$ cat config.mk
export PLATFORM = ihp-sg13g2
export DESIGN_NAME = mux_rr_scheduler
export DESIGN_NICKNAME = d
export VERILOG_FILES = /design/src/rtl/mux_sched_pkg.sv /design/src/rtl/rr_pick16.sv /design/src/rtl/mux_rr_scheduler.sv
export SDC_FILE = /design/constraint.sdc
export NUM_CORES = 1
export LEC_CHECK = 0
export ABC_AREA = 1
export BUFFER_PORTS_ARGS = -buffer_cell sg13g2_buf_2
export CAP_MARGIN = 40
export CORE_MARGIN = 17
export CORE_UTILIZATION = 49
export CTS_BUF_LIST = sg13g2_buf_4
export DETAILED_ROUTE_END_ITERATION = 7
export PLACE_DENSITY = 0.67
export SLEW_MARGIN = 30
export SYNTH_ARGS = -nofsm -noshare
export SYNTH_HDL_FRONTEND = slang
export SYNTH_SLANG_ARGS = --single-unit
$ cat constraint.sdc
create_clock -name clk -period 2.55 [get_ports clk]
set_clock_uncertainty 0.15 [all_clocks]
set_input_delay 0.1275 -clock clk [delete_from_list [all_inputs] [get_ports clk]]
set_output_delay 0.1275 -clock clk [all_outputs]
set_load 0.02 [all_outputs]
$ cat src/rtl/mux_sched_pkg.sv
// Shared definitions for the round-robin mux scheduler: requester count,
// select width, FSM state type and a select-to-one-hot helper.
package mux_sched_pkg;

    localparam int N_REQ = 16;
    localparam int SEL_W = 4;

    typedef enum logic [0:0] {
        IDLE  = 1'b0,
        GRANT = 1'b1
    } sched_state_t;

    // Expand a requester index into its one-hot grant/ack pattern.
    function automatic logic [N_REQ-1:0] sel_to_onehot(input logic [SEL_W-1:0] sel);
        logic [N_REQ-1:0] base;
        base = {{(N_REQ-1){1'b0}}, 1'b1};
        return base << sel;
    endfunction

endpackage

$ cat src/rtl/rr_pick16.sv
// Rotated first-one search over 16 requesters. The search starts at
// last_ptr+1 and wraps 15->0, so the previous winner has lowest priority.
// Purely combinational.
module rr_pick16
    import mux_sched_pkg::*;
(
    input  logic [N_REQ-1:0] req,
    input  logic [SEL_W-1:0] last_ptr,
    output logic             found,
    output logic [SEL_W-1:0] idx
);

    logic [SEL_W-1:0] cand_s;

    // Scan offsets from farthest to nearest so the nearest requester wins.
    always_comb begin
        found  = 1'b0;
        idx    = {SEL_W{1'b0}};
        cand_s = {SEL_W{1'b0}};
        for (int i = N_REQ; i >= 1; i--) begin
            // Offset 16 wraps back to last_ptr itself (lowest priority).
            cand_s = last_ptr + SEL_W'(i);
            if (req[cand_s]) begin
                found = 1'b1;
                idx   = cand_s;
            end else begin
                found = found;
                idx   = idx;
            end
        end
    end

endmodule

$ cat src/rtl/mux_rr_scheduler.sv
// Round-robin scheduler in front of a shared 16:1 x 8-bit data mux.
// Arbitrates req, drives mux_sel/grant, qualifies the muxed beat with
// out_valid/out_ready and pulses a one-hot ack on every accepted beat.
// Optional feature macro: ARB_BURST_EN -- when defined, a granted requester
// may keep the grant for up to MAX_BURST consecutive accepted beats;
// otherwise every grant carries exactly one beat.
module mux_rr_scheduler
    import mux_sched_pkg::*;
#(
    parameter int unsigned MAX_BURST = 4
) (
    input  logic             clk,
    input  logic             reset_n,
    input  logic [N_REQ-1:0] req,
    input  logic             out_ready,
    output logic [SEL_W-1:0] mux_sel,
    output logic [N_REQ-1:0] grant,
    output logic             out_valid,
    output logic [N_REQ-1:0] ack,
    output logic             busy
);

    if ((MAX_BURST < 1) || (MAX_BURST > 16)) begin : g_bad_max_burst
        $error("mux_rr_scheduler: MAX_BURST must lie in 1..16");
    end

    sched_state_t     state_q;
    logic [N_REQ-1:0] grant_q;
    logic [SEL_W-1:0] mux_sel_q;
    logic [SEL_W-1:0] last_ptr_q;

    logic             pick_found_s;
    logic [SEL_W-1:0] pick_idx_s;
    logic             out_valid_s;
    logic             xfer_s;
    logic [N_REQ-1:0] ack_s;
    logic             end_of_grant_s;

`ifdef ARB_BURST_EN
    localparam logic [3:0] BURST_LAST_BEAT = 4'(MAX_BURST - 1);
    logic [3:0] beat_cnt_q;

    assign end_of_grant_s = (beat_cnt_q == BURST_LAST_BEAT);
`else
    assign end_of_grant_s = 1'b1;
`endif

    rr_pick16 u_pick (
        .req      (req),
        .last_ptr (last_ptr_q),
        .found    (pick_found_s),
        .idx      (pick_idx_s)
    );

    // Beat qualification: valid follows the granted request; ack mirrors a transfer.
    always_comb begin
        out_valid_s = 1'b0;
        xfer_s      = 1'b0;
        ack_s       = {N_REQ{1'b0}};
        if (state_q == GRANT) begin
            out_valid_s = req[mux_sel_q];
        end else begin
            out_valid_s = 1'b0;
        end
        xfer_s = out_valid_s & out_ready;
        if (xfer_s) begin
            ack_s = sel_to_onehot(mux_sel_q);
        end else begin
            ack_s = {N_REQ{1'b0}};
        end
    end

    // Scheduler FSM: arbitration, grant/select registers, pointer and beat count.
    always_ff @(posedge clk or negedge reset_n) begin
        if (!reset_n) begin
            state_q    <= IDLE;
            grant_q    <= {N_REQ{1'b0}};
            mux_sel_q  <= {SEL_W{1'b0}};
            last_ptr_q <= 4'hF;
`ifdef ARB_BURST_EN
            beat_cnt_q <= 4'h0;
`endif
        end else begin
            case (state_q)
                IDLE: begin
                    if (pick_found_s) begin
                        mux_sel_q  <= pick_idx_s;
                        grant_q    <= sel_to_onehot(pick_idx_s);
`ifdef ARB_BURST_EN
                        beat_cnt_q <= 4'h0;
`endif
                        state_q    <= GRANT;
                    end else begin
                        state_q    <= IDLE;
                    end
                end
                GRANT: begin
                    if (!req[mux_sel_q]) begin
                        // Requester withdrew: give up the grant without an ack.
                        last_ptr_q <= mux_sel_q;
                        grant_q    <= {N_REQ{1'b0}};
                        state_q    <= IDLE;
                    end else if (xfer_s) begin
                        if (end_of_grant_s) begin
                            last_ptr_q <= mux_sel_q;
                            grant_q    <= {N_REQ{1'b0}};
                            state_q    <= IDLE;
                        end else begin
`ifdef ARB_BURST_EN
                            beat_cnt_q <= beat_cnt_q + 4'h1;
`endif
                            state_q    <= GRANT;
                        end
                    end else begin
                        // Downstream stall: hold the grant indefinitely.
                        state_q <= GRANT;
                    end
                end
                default: begin
                    state_q <= IDLE;
                    grant_q <= {N_REQ{1'b0}};
                end
            endcase
        end
    end

    assign mux_sel   = mux_sel_q;
    assign grant     = grant_q;
    assign out_valid = out_valid_s;
    assign ack       = ack_s;
    assign busy      = (state_q == GRANT);

endmodule

; After elaboration in Yosys (flattened, before gate mapping)
; Cells that the tools add are included.
[totals]
ff_bits = 25
in_bits = 19
out_inout_bits = 38
elab_cells = 124
[op_classes]
addsub = 15
n_lt_le_gt_ge = 17
n_eq_ne = 3
shifts = 2
mux = 78
n_bitwise = 2
reduce_logical = 3
[op_table]
columns = cell, n
row1 = "less-than comparator 4 x 5 -> 1 bit, second input constant", 17
row2 = two-way mux 4 bit, 18
row3 = binary-select mux 1 bit (select 4 bit), 17
row4 = two-way mux 16 bit, 4
row5 = two-way mux 1 bit, 37
row6 = "adder 4 bit, second input constant", 8
row7 = one-hot mux 16 bit (2 select lines), 1
row8 = "<< shifter 1 x 4 -> 16 bit, first input constant", 2
row9 = "adder 4 x 3 -> 4 bit, second input constant", 4
row10 = "adder 4 x 2 -> 4 bit, second input constant", 2
row11 = AND reduction 2 bit, 3
row12 = "adder 4 x 1 -> 4 bit, second input constant", 1
row13 = "inequality test 2 bit, second input constant", 2
row14 = "inequality test 3 bit, second input constant", 1
row15 = one-hot mux 1 bit (2 select lines), 1
row16 = bitwise AND 1 bit, 1
row17 = NOT 1 bit, 1

; Longest topological paths before layout
; Gate-level depths: netlist of run 1.
[logic_depth]
depth_word = 21
mapped_depth = 32
depth_no_buf = 30

; Modules after synthesis
; A second synthesis of run 1 with hierarchy kept.
[hier_totals]
cells_unflattened = 538
area_unflattened_um2 = 5660.9
[by_module_without_submodules]
columns = module, instances, cells_each, area_per_inst_um2, seq_area_each_um2
row1 = rr_pick16, 1, 338, 2966.5, 0.0
row2 = mux_rr_scheduler, 1, 200, 2694.4, 1224.7

; Least setup slack after synthesis of run 1
; OpenSTA, ideal clock, no wires.
[synth_path]
path_kind = register to register
startpoint = reg last_ptr_q[1]
endpoint = reg mux_sel_q[2], in the netlist mux_sel[2]
setup_time_ns = 0.133
t_arrival_ns = 1.888
required_time_ns = 2.267
setup_slack_ns = 0.378
stages_incl_launch_ff = 32
path_buffers = 3
period_less_slack_ns = 2.172
cell_sequence = dfrbpq_1 -> buf_16 -> inv_8 -> nand2_2 -> nand2_2 -> buf_8 -> o21ai_1 -> nand2_1 -> nand2_2 -> o21ai_1 -> buf_8 -> a21oi_2 -> nand2_2 -> nand2_2 -> nand2_2 -> nand2_2 -> nand2_2 -> nand2_2 -> nand2_2 -> nand2_2 -> nand2_2 -> nand2_2 -> nand2_2 -> nand2_2 -> nand2_2 -> nand2_2 -> nand2_2 -> nand2_2 -> nand2_2 -> nand2_2 -> nand2_1 -> o21ai_1
[synth_via]
elab_chain_cells = 19
word_cells_on_any_way = 80
cone_classes = 15 x add/sub / 64 x mux / 1 x reduce/logical
[synth_lines]
columns = item, line_no
row1 = "start, declared", mux_rr_scheduler.sv:30  ; logic [SEL_W-1:0] last_ptr_q;
row2 = "start signal, assigned", mux_rr_scheduler.sv:100  ; last_ptr_q <= mux_sel_q;
row3 = "start signal, assigned", mux_rr_scheduler.sv:105  ; last_ptr_q <= mux_sel_q;
row4 = adder 4 bit or binary-select mux 1 bit (select 4 bit) (tied branches), "rr_pick16.sv:22, rr_pick16.sv:23"
row5 = binary-select mux 1 bit (select 4 bit) or two-way mux 1 bit (tied branches), rr_pick16.sv:23  ; if (req[cand_s]) begin
row6 = two-way mux 1 bit (not written as such), rr_pick16.sv:23
row7 = two-way mux 1 bit (15 in series), rr_pick16.sv:23
row8 = AND reduction 2 bit (no source line), -
row9 = "end signal, assigned", mux_rr_scheduler.sv:78  ; mux_sel_q <= {SEL_W{1'b0}};
row10 = "end signal, assigned", mux_rr_scheduler.sv:87  ; mux_sel_q <= pick_idx_s;
row11 = "end, declared", mux_rr_scheduler.sv:29  ; logic [SEL_W-1:0] mux_sel_q;
; Parallel ways exist; a longest one is shown, timed or not. The select of a mux whose other input is x is not followed.
; A chain may end at the register's enable or synchronous reset.

; Worst setup path in the final report of run 1
[layout_path]
startpoint = reg last_ptr_q[0]
endpoint = reg grant_q[14], in the netlist grant[14]
[layout_via]
elab_chain_cells = 21
word_cells_on_any_way = 84
cone_classes = 15 x add/sub / 1 x eq/ne / 1 x shift / 66 x mux / 1 x reduce/logical
[layout_lines]
columns = item, line_no
row1 = adder 4 bit or binary-select mux 1 bit (select 4 bit) (tied branches), "rr_pick16.sv:22, rr_pick16.sv:23"
row2 = binary-select mux 1 bit (select 4 bit) or two-way mux 1 bit (tied branches), rr_pick16.sv:23
row3 = two-way mux 1 bit (not written as such) or two-way mux 4 bit (tied branches), rr_pick16.sv:23
row4 = two-way mux 4 bit (15 in series), rr_pick16.sv:23
row5 = << shifter 1 x 4 -> 16 bit, mux_sched_pkg.sv:17  ; return base << sel;
row6 = two-way mux 16 bit, mux_rr_scheduler.sv:86  ; if (pick_found_s) begin
row7 = one-hot mux 16 bit (2 select lines), mux_rr_scheduler.sv:84  ; case (state_q)
row8 = "end signal, assigned", mux_rr_scheduler.sv:88  ; grant_q <= sel_to_onehot(pick_idx_s);
row9 = "end signal, assigned", mux_rr_scheduler.sv:101  ; grant_q <= {N_REQ{1'b0}};
row10 = "end signal, assigned", mux_rr_scheduler.sv:106  ; grant_q <= {N_REQ{1'b0}};
row11 = "end, declared", mux_rr_scheduler.sv:28  ; logic [N_REQ-1:0] grant_q;
; Parallel ways exist; a longest one is shown, timed or not. The select of a mux whose other input is x is not followed.

==> results of run 1 <==
## metal layers
metal	vias to the layer above	track usage	share of wire
Metal1	1954	-	-
Metal4	0	0.000235	0.042
Metal3	123	0.139	0.41
Metal2	1713	0.232	0.54
Metal5	-	0	0
## layout make-up
cell class / instances / area, sq um
timing repair buffer: 139 / 1280
fill: 661 / 4120
clock inverter: 3 / 16.3
sequential: 25 / 1230
clock buffer: 5 / 72.6
inverter: 41 / 259
multi-input combinational: 431 / 3850
## worst max path at each step
stage / depth (start not counted) / slack, ns / start / to
3_5_place_dp: 28 / -0.006 / last_ptr_q[0] / grant[3]
4_1_cts: 22 / 0.01 / last_ptr_q[1] / grant[14]
2_1_floorplan: 31 / 0.38 / last_ptr_q[1] / mux_sel[2]
5_1_grt: 34 / -0.08 / last_ptr_q[0] / grant[13]
6_report: 34 / 0.09 / last_ptr_q[0] / grant[14]
3_3_place_gp: 28 / 0.05 / last_ptr_q[1] / grant[0]
## flip-flops by register name, indices dropped and copies added, names as in the netlist
name / count
mux_sel: 4
busy: 1
grant: 16
last_ptr_q: 4
## cells by family (layout without fill, tap and decap cells)
group | count (synthesis) | after routing | synth area share
AO/OA/AOI/OAI | 68 | 68 | 0.118
XOR/XNOR | 8 | 8 | 0.0208
AND/OR/NAND/NOR | 352 | 352 | 0.523
multiplexers | 3 | 3 | 0.00976
flip-flops | 25 | 25 | 0.220
buffers and inverters | 67 | 188 | 0.108
## worst reg2reg max path, delay by kind of cell, from the launching register on
kind                   cells  stage delay [ns]
and+or+nand+nor           29             1.45
buffers and inverters      5             0.47
DFF                        1             0.23
## synth_stat cells
master,n,share of area
nand2_1,171,0.22
nand3_1,52,0.085
a21oi_1,41,0.067
nor2_1,41,0.053
inv_1,34,0.033
nand2_2,29,0.057
dfrbpq_1,25,0.22
nor3_1,17,0.028
o21ai_1,15,0.024
nor2_2,12,0.023
buf_1,11,0.014
nand4_1,11,0.021
xnor2_1,7,0.018
and2_1,5,0.0081
buf_2,5,0.0081
buf_8,5,0.021
nand2b_1,5,0.0081
a21o_1,4,0.0091
a22oi_1,4,0.0078
buf_4,4,0.010
a21oi_2,3,0.0078
inv_2,3,0.0039
inv_4,3,0.0059
mux2_1,3,0.0098
nor2b_1,3,0.0049
and3_1,2,0.0046
or2_1,2,0.0033
a221oi_1,1,0.0026
buf_16,1,0.0081
inv_8,1,0.0033
nor2b_2,1,0.0023
nor4_1,1,0.0020
xor2_1,1,0.0026
## stage by stage
| step | TNS [ns] | std cells | util | area (sq um) | worst slack (ns) |
|---|---|---|---|---|---|
| floorplan | 0 | 523 | - | 5580 | 0.378 |
| global placement | 0 | 602 | 0.567 | 6140 | 0.0474 |
| detailed placement | -0.00639 | 602 | 0.567 | 6140 | -0.00639 |
| CTS | 0 | 612 | 0.578 | 6250 | 0.0128 |
| global route | -1.05 | 644 | 0.619 | 6710 | -0.0820 |
| finish | 0 | 644 | 0.619 | 6710 | 0.0871 |
## timing repair
item / in CTS / in global routing
resized for setup: 4 / 44
pin swaps: 2 / 35
endpoints found under the hold margin: 0 / 0
setup buffers: 2 / 32
setup endpoints to repair: 7 / 20
==> results.py, run 1 <==
metrics = {
    "placed_design": {
        "place.detailed.hpwl_microns": 10900,
        "place_congestion": 0.525,
        "portBuffers": 56,
    },
    "sta": {
        "grt_setup_unrepaired": "true",
        "max_slew_margin": 0.876,
        "setup_viol": 0,
        "timing.hold.ws_ns": 0.0307,
        "drv_fanout": 0,
        "report.final.slew_viol_count": 0,
        "period_needed_ns": 2.46,
        "fmax_mhz": 406,
        "fin_crit_sh": 0.966,
        "finalHoldViolations": 0,
        "tightest_slew_ns": 0.310,
    },
    "clocking": {
        "clock-sinks": 25,
        "ctsHoldBuffers": 0,
        "clk_path_buf_depth": 2,
        "cts_tree": "built",
        "clock_latency_ns": 0.19,
        "root_buffer": "buf_4",
        "path_clk_slew_ns": 0.05,
        "cts_max_level": 2,
        "numCtsBuffers": 5,
    },
    "synth": {
        "syn_area_sq_mm": 0.00558,
        "ys_seq_area_frac": 0.220,
        "synth_cells": 523,
        "yosys_register_bits": 25,
        "yosys_warnings": 1,
        "syn_nets": 542,
        "synth.distinct_cells": 33,
        "avgSynthCellArea_sq_um": 10.7,
    },
    "die": {
        "die_h_microns": 141,
        "start_util": 0.515,
        "core-area_sq_mm": 0.0108,
        "die_area_sq_mm": 0.0198,
        "row_count": 27,
        "die_w_microns": 141,
        "tapCellCount": 0,
        "top_level_ports": 57,
    },
    "critical_path": {
        "r2r-end": "grant[14]",
        "arrival_ns": 2.39,
        "cp-start-kind": "flop",
        "critPathBufInv": 5,
        "crit_path_max_incr_delay_ns": 0.23,
        "crit_fanout": 8,
        "path_class": "flop to flop",
        "reg2reg_from": "last_ptr_q[0]",
        "rrSetupSlack_ns": 0.09,
        "critical_path_required_ns": 2.48,
        "worst_setup_path_end_kind": "flop",
        "crit_family": "simple AND/OR/NAND/NOR gates",
        "worst_path_most_repeated_cell": "nand2_2",
        "ff2ff_path_depth": 34,
        "cp_slowest_cell": "dfrbpq_2",
    },
    "routing": {
        "drc": 0,
        "wl_metal4_microns": 580,
        "drtAntennaViolNets": 0,
        "wirelength_microns": 13700,
        "wl_metal3_microns": 5680,
        "drt_pass1_iterations": 4,
        "num_vias": 3790,
        "wl_metal2_microns": 7460,
        "vias_per_cell": 5.89,
        "drt_first_iter_violations": 234,
        "wl_per_cell_microns": 21.3,
    },
    "final_layout": {
        "final_common_cell": "nand2_1",
        "final_cell_mix": "nand2_1 (146), buf_2 (67), buf_1 (60)",
        "syn2layout_area_growth_pct": 20.3,
        "n_antenna_cell": 0,
        "layout.nets": 662,
        "drive_above_1_share": 0.259,
    },
    "grt": {
        "track_usage": 0.0902,
        "grt_pass1_vias": 3507,
        "grt_pass1_wl_microns": 21100,
        "grt_max_degree": 9,
        "antenna_found_initial": 0,
        "grt_remaining_overflow": 0,
    },
    "flow_run": {
        "drv_cap": 0,
    },
    "worst_hold_path": {
        "hold_class": "input port to asynchronous set/reset pin",
    },
    "run_status": {
        "status": "completed",
    },
}
Power of run 1 is not shown: default switching activity piles up to over one toggle a cycle in this logic, so the estimate is an artifact.
==> inputs of run 2 (changes only) <==
Settings changed: PLACE_DENSITY 0.67 to 0.82, SLEW_MARGIN 30 to 20, SYNTH_HIERARCHICAL set to 1.
==> results.py, run 2 <==
metrics = {
    "run_status": {
        "status": "finished with violations",
        "violations": "setup timing",
    },
    "final_layout": {
        "stdcell_area_sq_mm": 0.00785,
        "drive_above_1_share": 0.317,
        "seq_area_sq_mm": 0.00123,
        "largest_reg_flops": 16,
        "syn2layout_area_growth_pct": 38.7,
        "fin_cells": 729,
        "final_common_cell": "nand2_1",
        "n_antenna_cell": 0,
        "multiInputGateArea_sq_mm": 0.00423,
        "num-fill-cells": 464,
        "final_cell_mix": "nand2_1 (120), buf_1 (110), buf_2 (72)",
        "layout.nets": 747,
    },
    "die": {
        "die_w_microns": 141,
        "row_count": 27,
        "top_level_ports": 57,
        "die_h_microns": 141,
        "die_area_sq_mm": 0.0200,
        "start_util": 0.518,
        "tapCellCount": 0,
        "core-area_sq_mm": 0.0109,
    },
    "sta": {
        "report.final.slew_viol_count": 0,
        "period_needed_ns": 2.77,
        "drv_fanout": 0,
        "finalWorstSetupSlack_ns": -0.224,
        "setup_viol": 20,
        "fmax_mhz": 360,
        "grt_setup_unrepaired": "true",
        "tightest_slew_ns": 0.277,
        "fin_crit_sh": 1.09,
        "max_slew_margin": 0.889,
        "setup_tns_ns": -3.40,
        "finalHoldViolations": 0,
    },
    "critical_path": {
        "crit_fanout": 8,
        "rrSetupSlack_ns": -0.22,
        "cp-start-kind": "flop",
        "cp_slowest_cell": "dfrbpq_2",
        "crit_path_max_incr_delay_ns": 0.20,
        "worst_setup_path_end_kind": "flop",
        "critical_path_required_ns": 2.48,
        "arrival_ns": 2.71,
        "path_class": "flop to flop",
        "worst_path_most_repeated_cell": "nand2_2",
    },
    "flow_run": {
        "drv_cap": 0,
    },
    "synth": {
        "avgSynthCellArea_sq_um": 10.5,
        "synth_top_area_cell": "dfrbpq_1",
        "synthFlopType": "dfrbpq_1",
        "synth_top_area_frac": 0.216,
        "yosysMostFrequentCell": "nand2_1",
        "ys_seq_area_frac": 0.216,
        "synth_common_cells": "nand2_1 (154), nand3_1 (62), nor2_1 (52)",
        "yosys_warnings": 4,
        "synth.distinct_cells": 29,
        "synth_cells": 538,
        "syn_nets": 557,
        "syn_area_sq_mm": 0.00566,
        "yosys_register_bits": 25,
        "synthTopCellsByArea": "dfrbpq_1 (22%), nand2_1 (20%), nand3_1 (9.9%)",
    },
    "routing": {
        "num_vias": 4797,
        "wl_metal4_microns": 3080,
        "wl_per_cell_microns": 25.8,
        "wirelength_microns": 18800,
        "wl_metal3_microns": 6900,
        "wl_metal2_microns": 8810,
        "vias_per_cell": 6.58,
        "drtAntennaViolNets": 0,
        "drt_pass1_iterations": 4,
        "drc": 0,
        "drt_first_iter_violations": 520,
    },
    "placed_design": {
        "dp_cells": 676,
        "place_congestion": 0.517,
        "portBuffers": 56,
        "post_dp_cell_area_sq_mm": 0.00679,
        "place.detailed.hpwl_microns": 11900,
    },
    "clocking": {
        "cts_max_level": 2,
        "clk_path_buf_depth": 2,
        "clock-sinks": 25,
        "numCtsBuffers": 5,
        "clock_latency_ns": 0.20,
        "cts_tree": "built",
        "path_clk_slew_ns": 0.05,
        "root_buffer": "buf_4",
    },
    "grt": {
        "grt_max_degree": 9,
        "grt_pass1_vias": 4156,
        "grt_pass1_wl_microns": 25700,
        "track_usage": 0.109,
        "antenna_found_initial": 0,
        "grt_remaining_overflow": 0,
    },
    "worst_hold_path": {
        "hold_class": "input port to flop",
    },
}
[run 2: worst paths after layout]
path,startpoint,end,cells past startpoint
min reg2reg,last_ptr_q[3],last_ptr_q[3],2
max reg2reg,last_ptr_q[0],grant[2],30
min in group asynchronous,reset_n,grant[4],2
max,last_ptr_q[0],grant[2],30
max in group asynchronous,reset_n,mux_sel[2],4
min,out_ready,busy,4
[run 2: critical path, delay by kind of cell, from the launching register on]
| kind | cells | cell delay (ns) |
|---|---|---|
| AO/OA/AOI/OAI | 5 | 0.44 |
| buffers and inverters | 6 | 0.56 |
| flip-flops | 1 | 0.20 |
| AND/OR/NAND/NOR | 19 | 1.32 |
[run 2: stage by stage]
| stage | hold WS [ns] | setup WS [ns] | utilization |
|---|---|---|---|
| 2_1_floorplan | 0.0745 | 0.0372 | - |
| 3_3_place_gp | 0.130 | -0.0341 | 0.621 |
| 3_5_place_dp | 0.131 | -0.112 | 0.621 |
| 4_1_cts | 0.0353 | -0.0101 | 0.682 |
| 5_1_grt | 0.0505 | -0.366 | 0.719 |
| 6_report | 0.0442 | -0.224 | 0.719 |
[run 2: final cells by class]
type	instances	share of cell area
clock inverter	3	0.00208
inverter	50	0.0411
clock buffer	5	0.00924
sequential	25	0.156
timing repair buffer	206	0.252
multi-input combinational	440	0.539
[run 2: routing by layer]
layer | track usage | up-vias | part of all wire
Metal1 | - | 2152 | -
Metal2 | 0.293 | 2215 | 0.47
Metal3 | 0.145 | 424 | 0.37
Metal4 | 0.0195 | 6 | 0.16
Metal5 | 0 | - | 0.0010
[run 2: timing repair]
item                                    in CTS  in global routing
endpoints found under the setup margin      16                 21
resized for setup                           59                 62
setup buffers                               28                 18
endpoints found under the hold margin        2                  0
hold buffers                                 1                  0
pin swaps                                   29                 58
[run 2: cells by family (layout without fill, tap and decap cells)]
| kind of cell | count (synthesis) | in the layout | share of synthesized area |
|---|---|---|---|
| simple gates | 355 | 355 | 0.525 |
| mux | 4 | 4 | 0.0128 |
| flops | 25 | 25 | 0.216 |
| xor+xnor | 9 | 9 | 0.0231 |
| compound gates | 72 | 72 | 0.119 |
| buf+inv | 73 | 264 | 0.104 |
Power of run 2 is left out for the same reason.
==> inputs of run 3 (changes only) <==
Settings changed: SYNTH_HIERARCHICAL 1 to not set.
==> results.py, run 3 (synthesis results as in run 1) <==
metrics = {
    "sta": {
        "finalHoldViolations": 0,
        "finalWorstSetupSlack_ns": 0.0823,
        "grt_setup_unrepaired": "true",
        "drv_fanout": 0,
        "fin_crit_sh": 0.968,
        "fmax_mhz": 405,
        "max_slew_margin": 0.882,
        "period_needed_ns": 2.47,
        "setup_viol": 0,
        "tightest_slew_ns": 0.295,
        "report.final.slew_viol_count": 0,
    },
    "worst_hold_path": {
        "min-delay-start": "out_ready",
        "hold_class": "input port to flop",
    },
    "routing": {
        "drt_first_iter_violations": 325,
        "wl_per_cell_microns": 21.9,
        "drtAntennaViolNets": 0,
        "num_vias": 3975,
        "wirelength_microns": 14200,
        "vias_per_cell": 6.16,
        "drc": 0,
        "drt_pass1_iterations": 4,
    },
    "final_layout": {
        "num-fill-cells": 586,
        "stdcell_area_sq_mm": 0.00685,
        "largest_reg_flops": 16,
        "final_cell_mix": "nand2_1 (114), nand2_2 (86), buf_2 (67)",
        "drive_above_1_share": 0.318,
        "layout.nets": 663,
        "syn2layout_area_growth_pct": 22.9,
        "final_common_cell": "nand2_1",
        "utilization": 0.633,
        "n_antenna_cell": 0,
    },
    "die": {
        "tapCellCount": 0,
        "die_h_microns": 141,
        "start_util": 0.515,
        "die_area_sq_mm": 0.0198,
        "die_w_microns": 141,
        "top_level_ports": 57,
        "row_count": 27,
        "core-area_sq_mm": 0.0108,
    },
    "grt": {
        "grt_remaining_overflow": 0,
        "use_metal4": 0,
        "grt_pass1_vias": 3497,
        "grt_pass1_wl_microns": 20700,
        "track_usage": 0.0877,
        "top_usage_layer": "Metal2",
        "metal3_usage": 0.131,
        "metal2_usage": 0.232,
        "grt_max_degree": 9,
        "antenna_found_initial": 0,
    },
    "critical_path": {
        "crit_fanout": 7,
        "arrival_ns": 2.40,
        "crit_path_max_incr_delay_ns": 0.27,
        "startpoint": "last_ptr_q[1]",
        "worst_setup_path_end_kind": "flop",
        "reg2reg_from": "last_ptr_q[1]",
        "critical_path_required_ns": 2.48,
        "cp_slowest_cell": "dfrbpq_2",
        "worst_path_most_repeated_cell": "nand2_2",
        "cp-start-kind": "flop",
        "path_class": "flop to flop",
    },
    "clocking": {
        "ctsHoldBuffers": 0,
        "cts_tree": "built",
        "root_buffer": "buf_4",
        "clk_path_buf_depth": 2,
        "clock-sinks": 25,
        "clock_latency_ns": 0.19,
        "path_clk_slew_ns": 0.05,
        "numCtsBuffers": 5,
        "cts_max_level": 2,
    },
    "placed_design": {
        "place_ws_ns": -0.127,
        "place_congestion": 0.548,
        "portBuffers": 56,
        "post_dp_cell_area_sq_mm": 0.00609,
        "place.detailed.hpwl_microns": 10800,
    },
    "run_status": {
        "status": "completed",
    },
    "flow_run": {
        "drv_cap": 0,
    },
}
run 3: changes by cell type in the layout (fill, tap and decap cells not counted), sizes merged, moves of 6 or more:
cell   previous run  this run
nand4             2        11
nand2           189       200
nor2             59        53
nor4             20         1
inv              53        44
nand3            62        52
o21ai            27        15
nor2b            12         4
buf             210       145
nor3              2        17
run 3: path summary, 6_finish.rpt:
| kind | slack (ns) | cells after the start | end |
|---|---|---|---|
| min in group asynchronous | 0.03 | 1 | grant[12] |
| worst max register to register | 0.08 | 28 | grant[5] |
| worst min-delay path | 0.01 | 3 | busy |
| worst min register to register | 0.15 | 2 | grant[8] |
| worst max-delay path | 0.08 | 28 | grant[5] |
| max in group asynchronous | 1.77 | 3 | mux_sel[3] |
run 3: cell type report:
type | instances | area [sq um] | share of cell area
Timing Repair Buffer | 140 | 1270 | 0.186
Inverter | 41 | 261 | 0.0381
Clock buffer | 5 | 72.6 | 0.0106
Multi-Input combinational cell | 431 | 4000 | 0.584
Clock inverter | 3 | 16.3 | 0.00238
Sequential cell | 25 | 1230 | 0.180
run 3: critical path, delay by kind of cell, from the launching register on:
family | cells | cell delay [ns]
and+or+nand+nor | 20 | 1.20
buffers and inverters | 5 | 0.49
AOI/OAI and AO/OA | 3 | 0.24
DFF | 1 | 0.27
run 3: layer usage:
layer | routed length, microns | vias up
Metal5 | 25 | -
Metal2 | 7390 | 1807
Metal3 | 5690 | 215
Metal1 | - | 1951
Metal4 | 1050 | 2
run 3: timing repair:
| action | CTS | global route |
|---|---|---|
| endpoints found under the hold margin | 0 | 0 |
| pin swaps | 2 | 57 |
| resized for setup | 4 | 91 |
| setup buffers | 6 | 35 |
| setup endpoints to repair | 18 | 18 |
| cloned | 0 | 0 |
run 3: metrics by stage:
stage / TNS, ns / hold WS [ns] / std cells
finish: 0 / 0.0138 / 645
detailed placement: -1.53 / 0.134 / 596
global route: -0.990 / 0.0216 / 645
floorplan: 0 / 0.0745 / 523
global placement: -0.201 / 0.132 / 596
CTS: 0 / 0.0149 / 610
Power of run 3 is left out for the same reason.
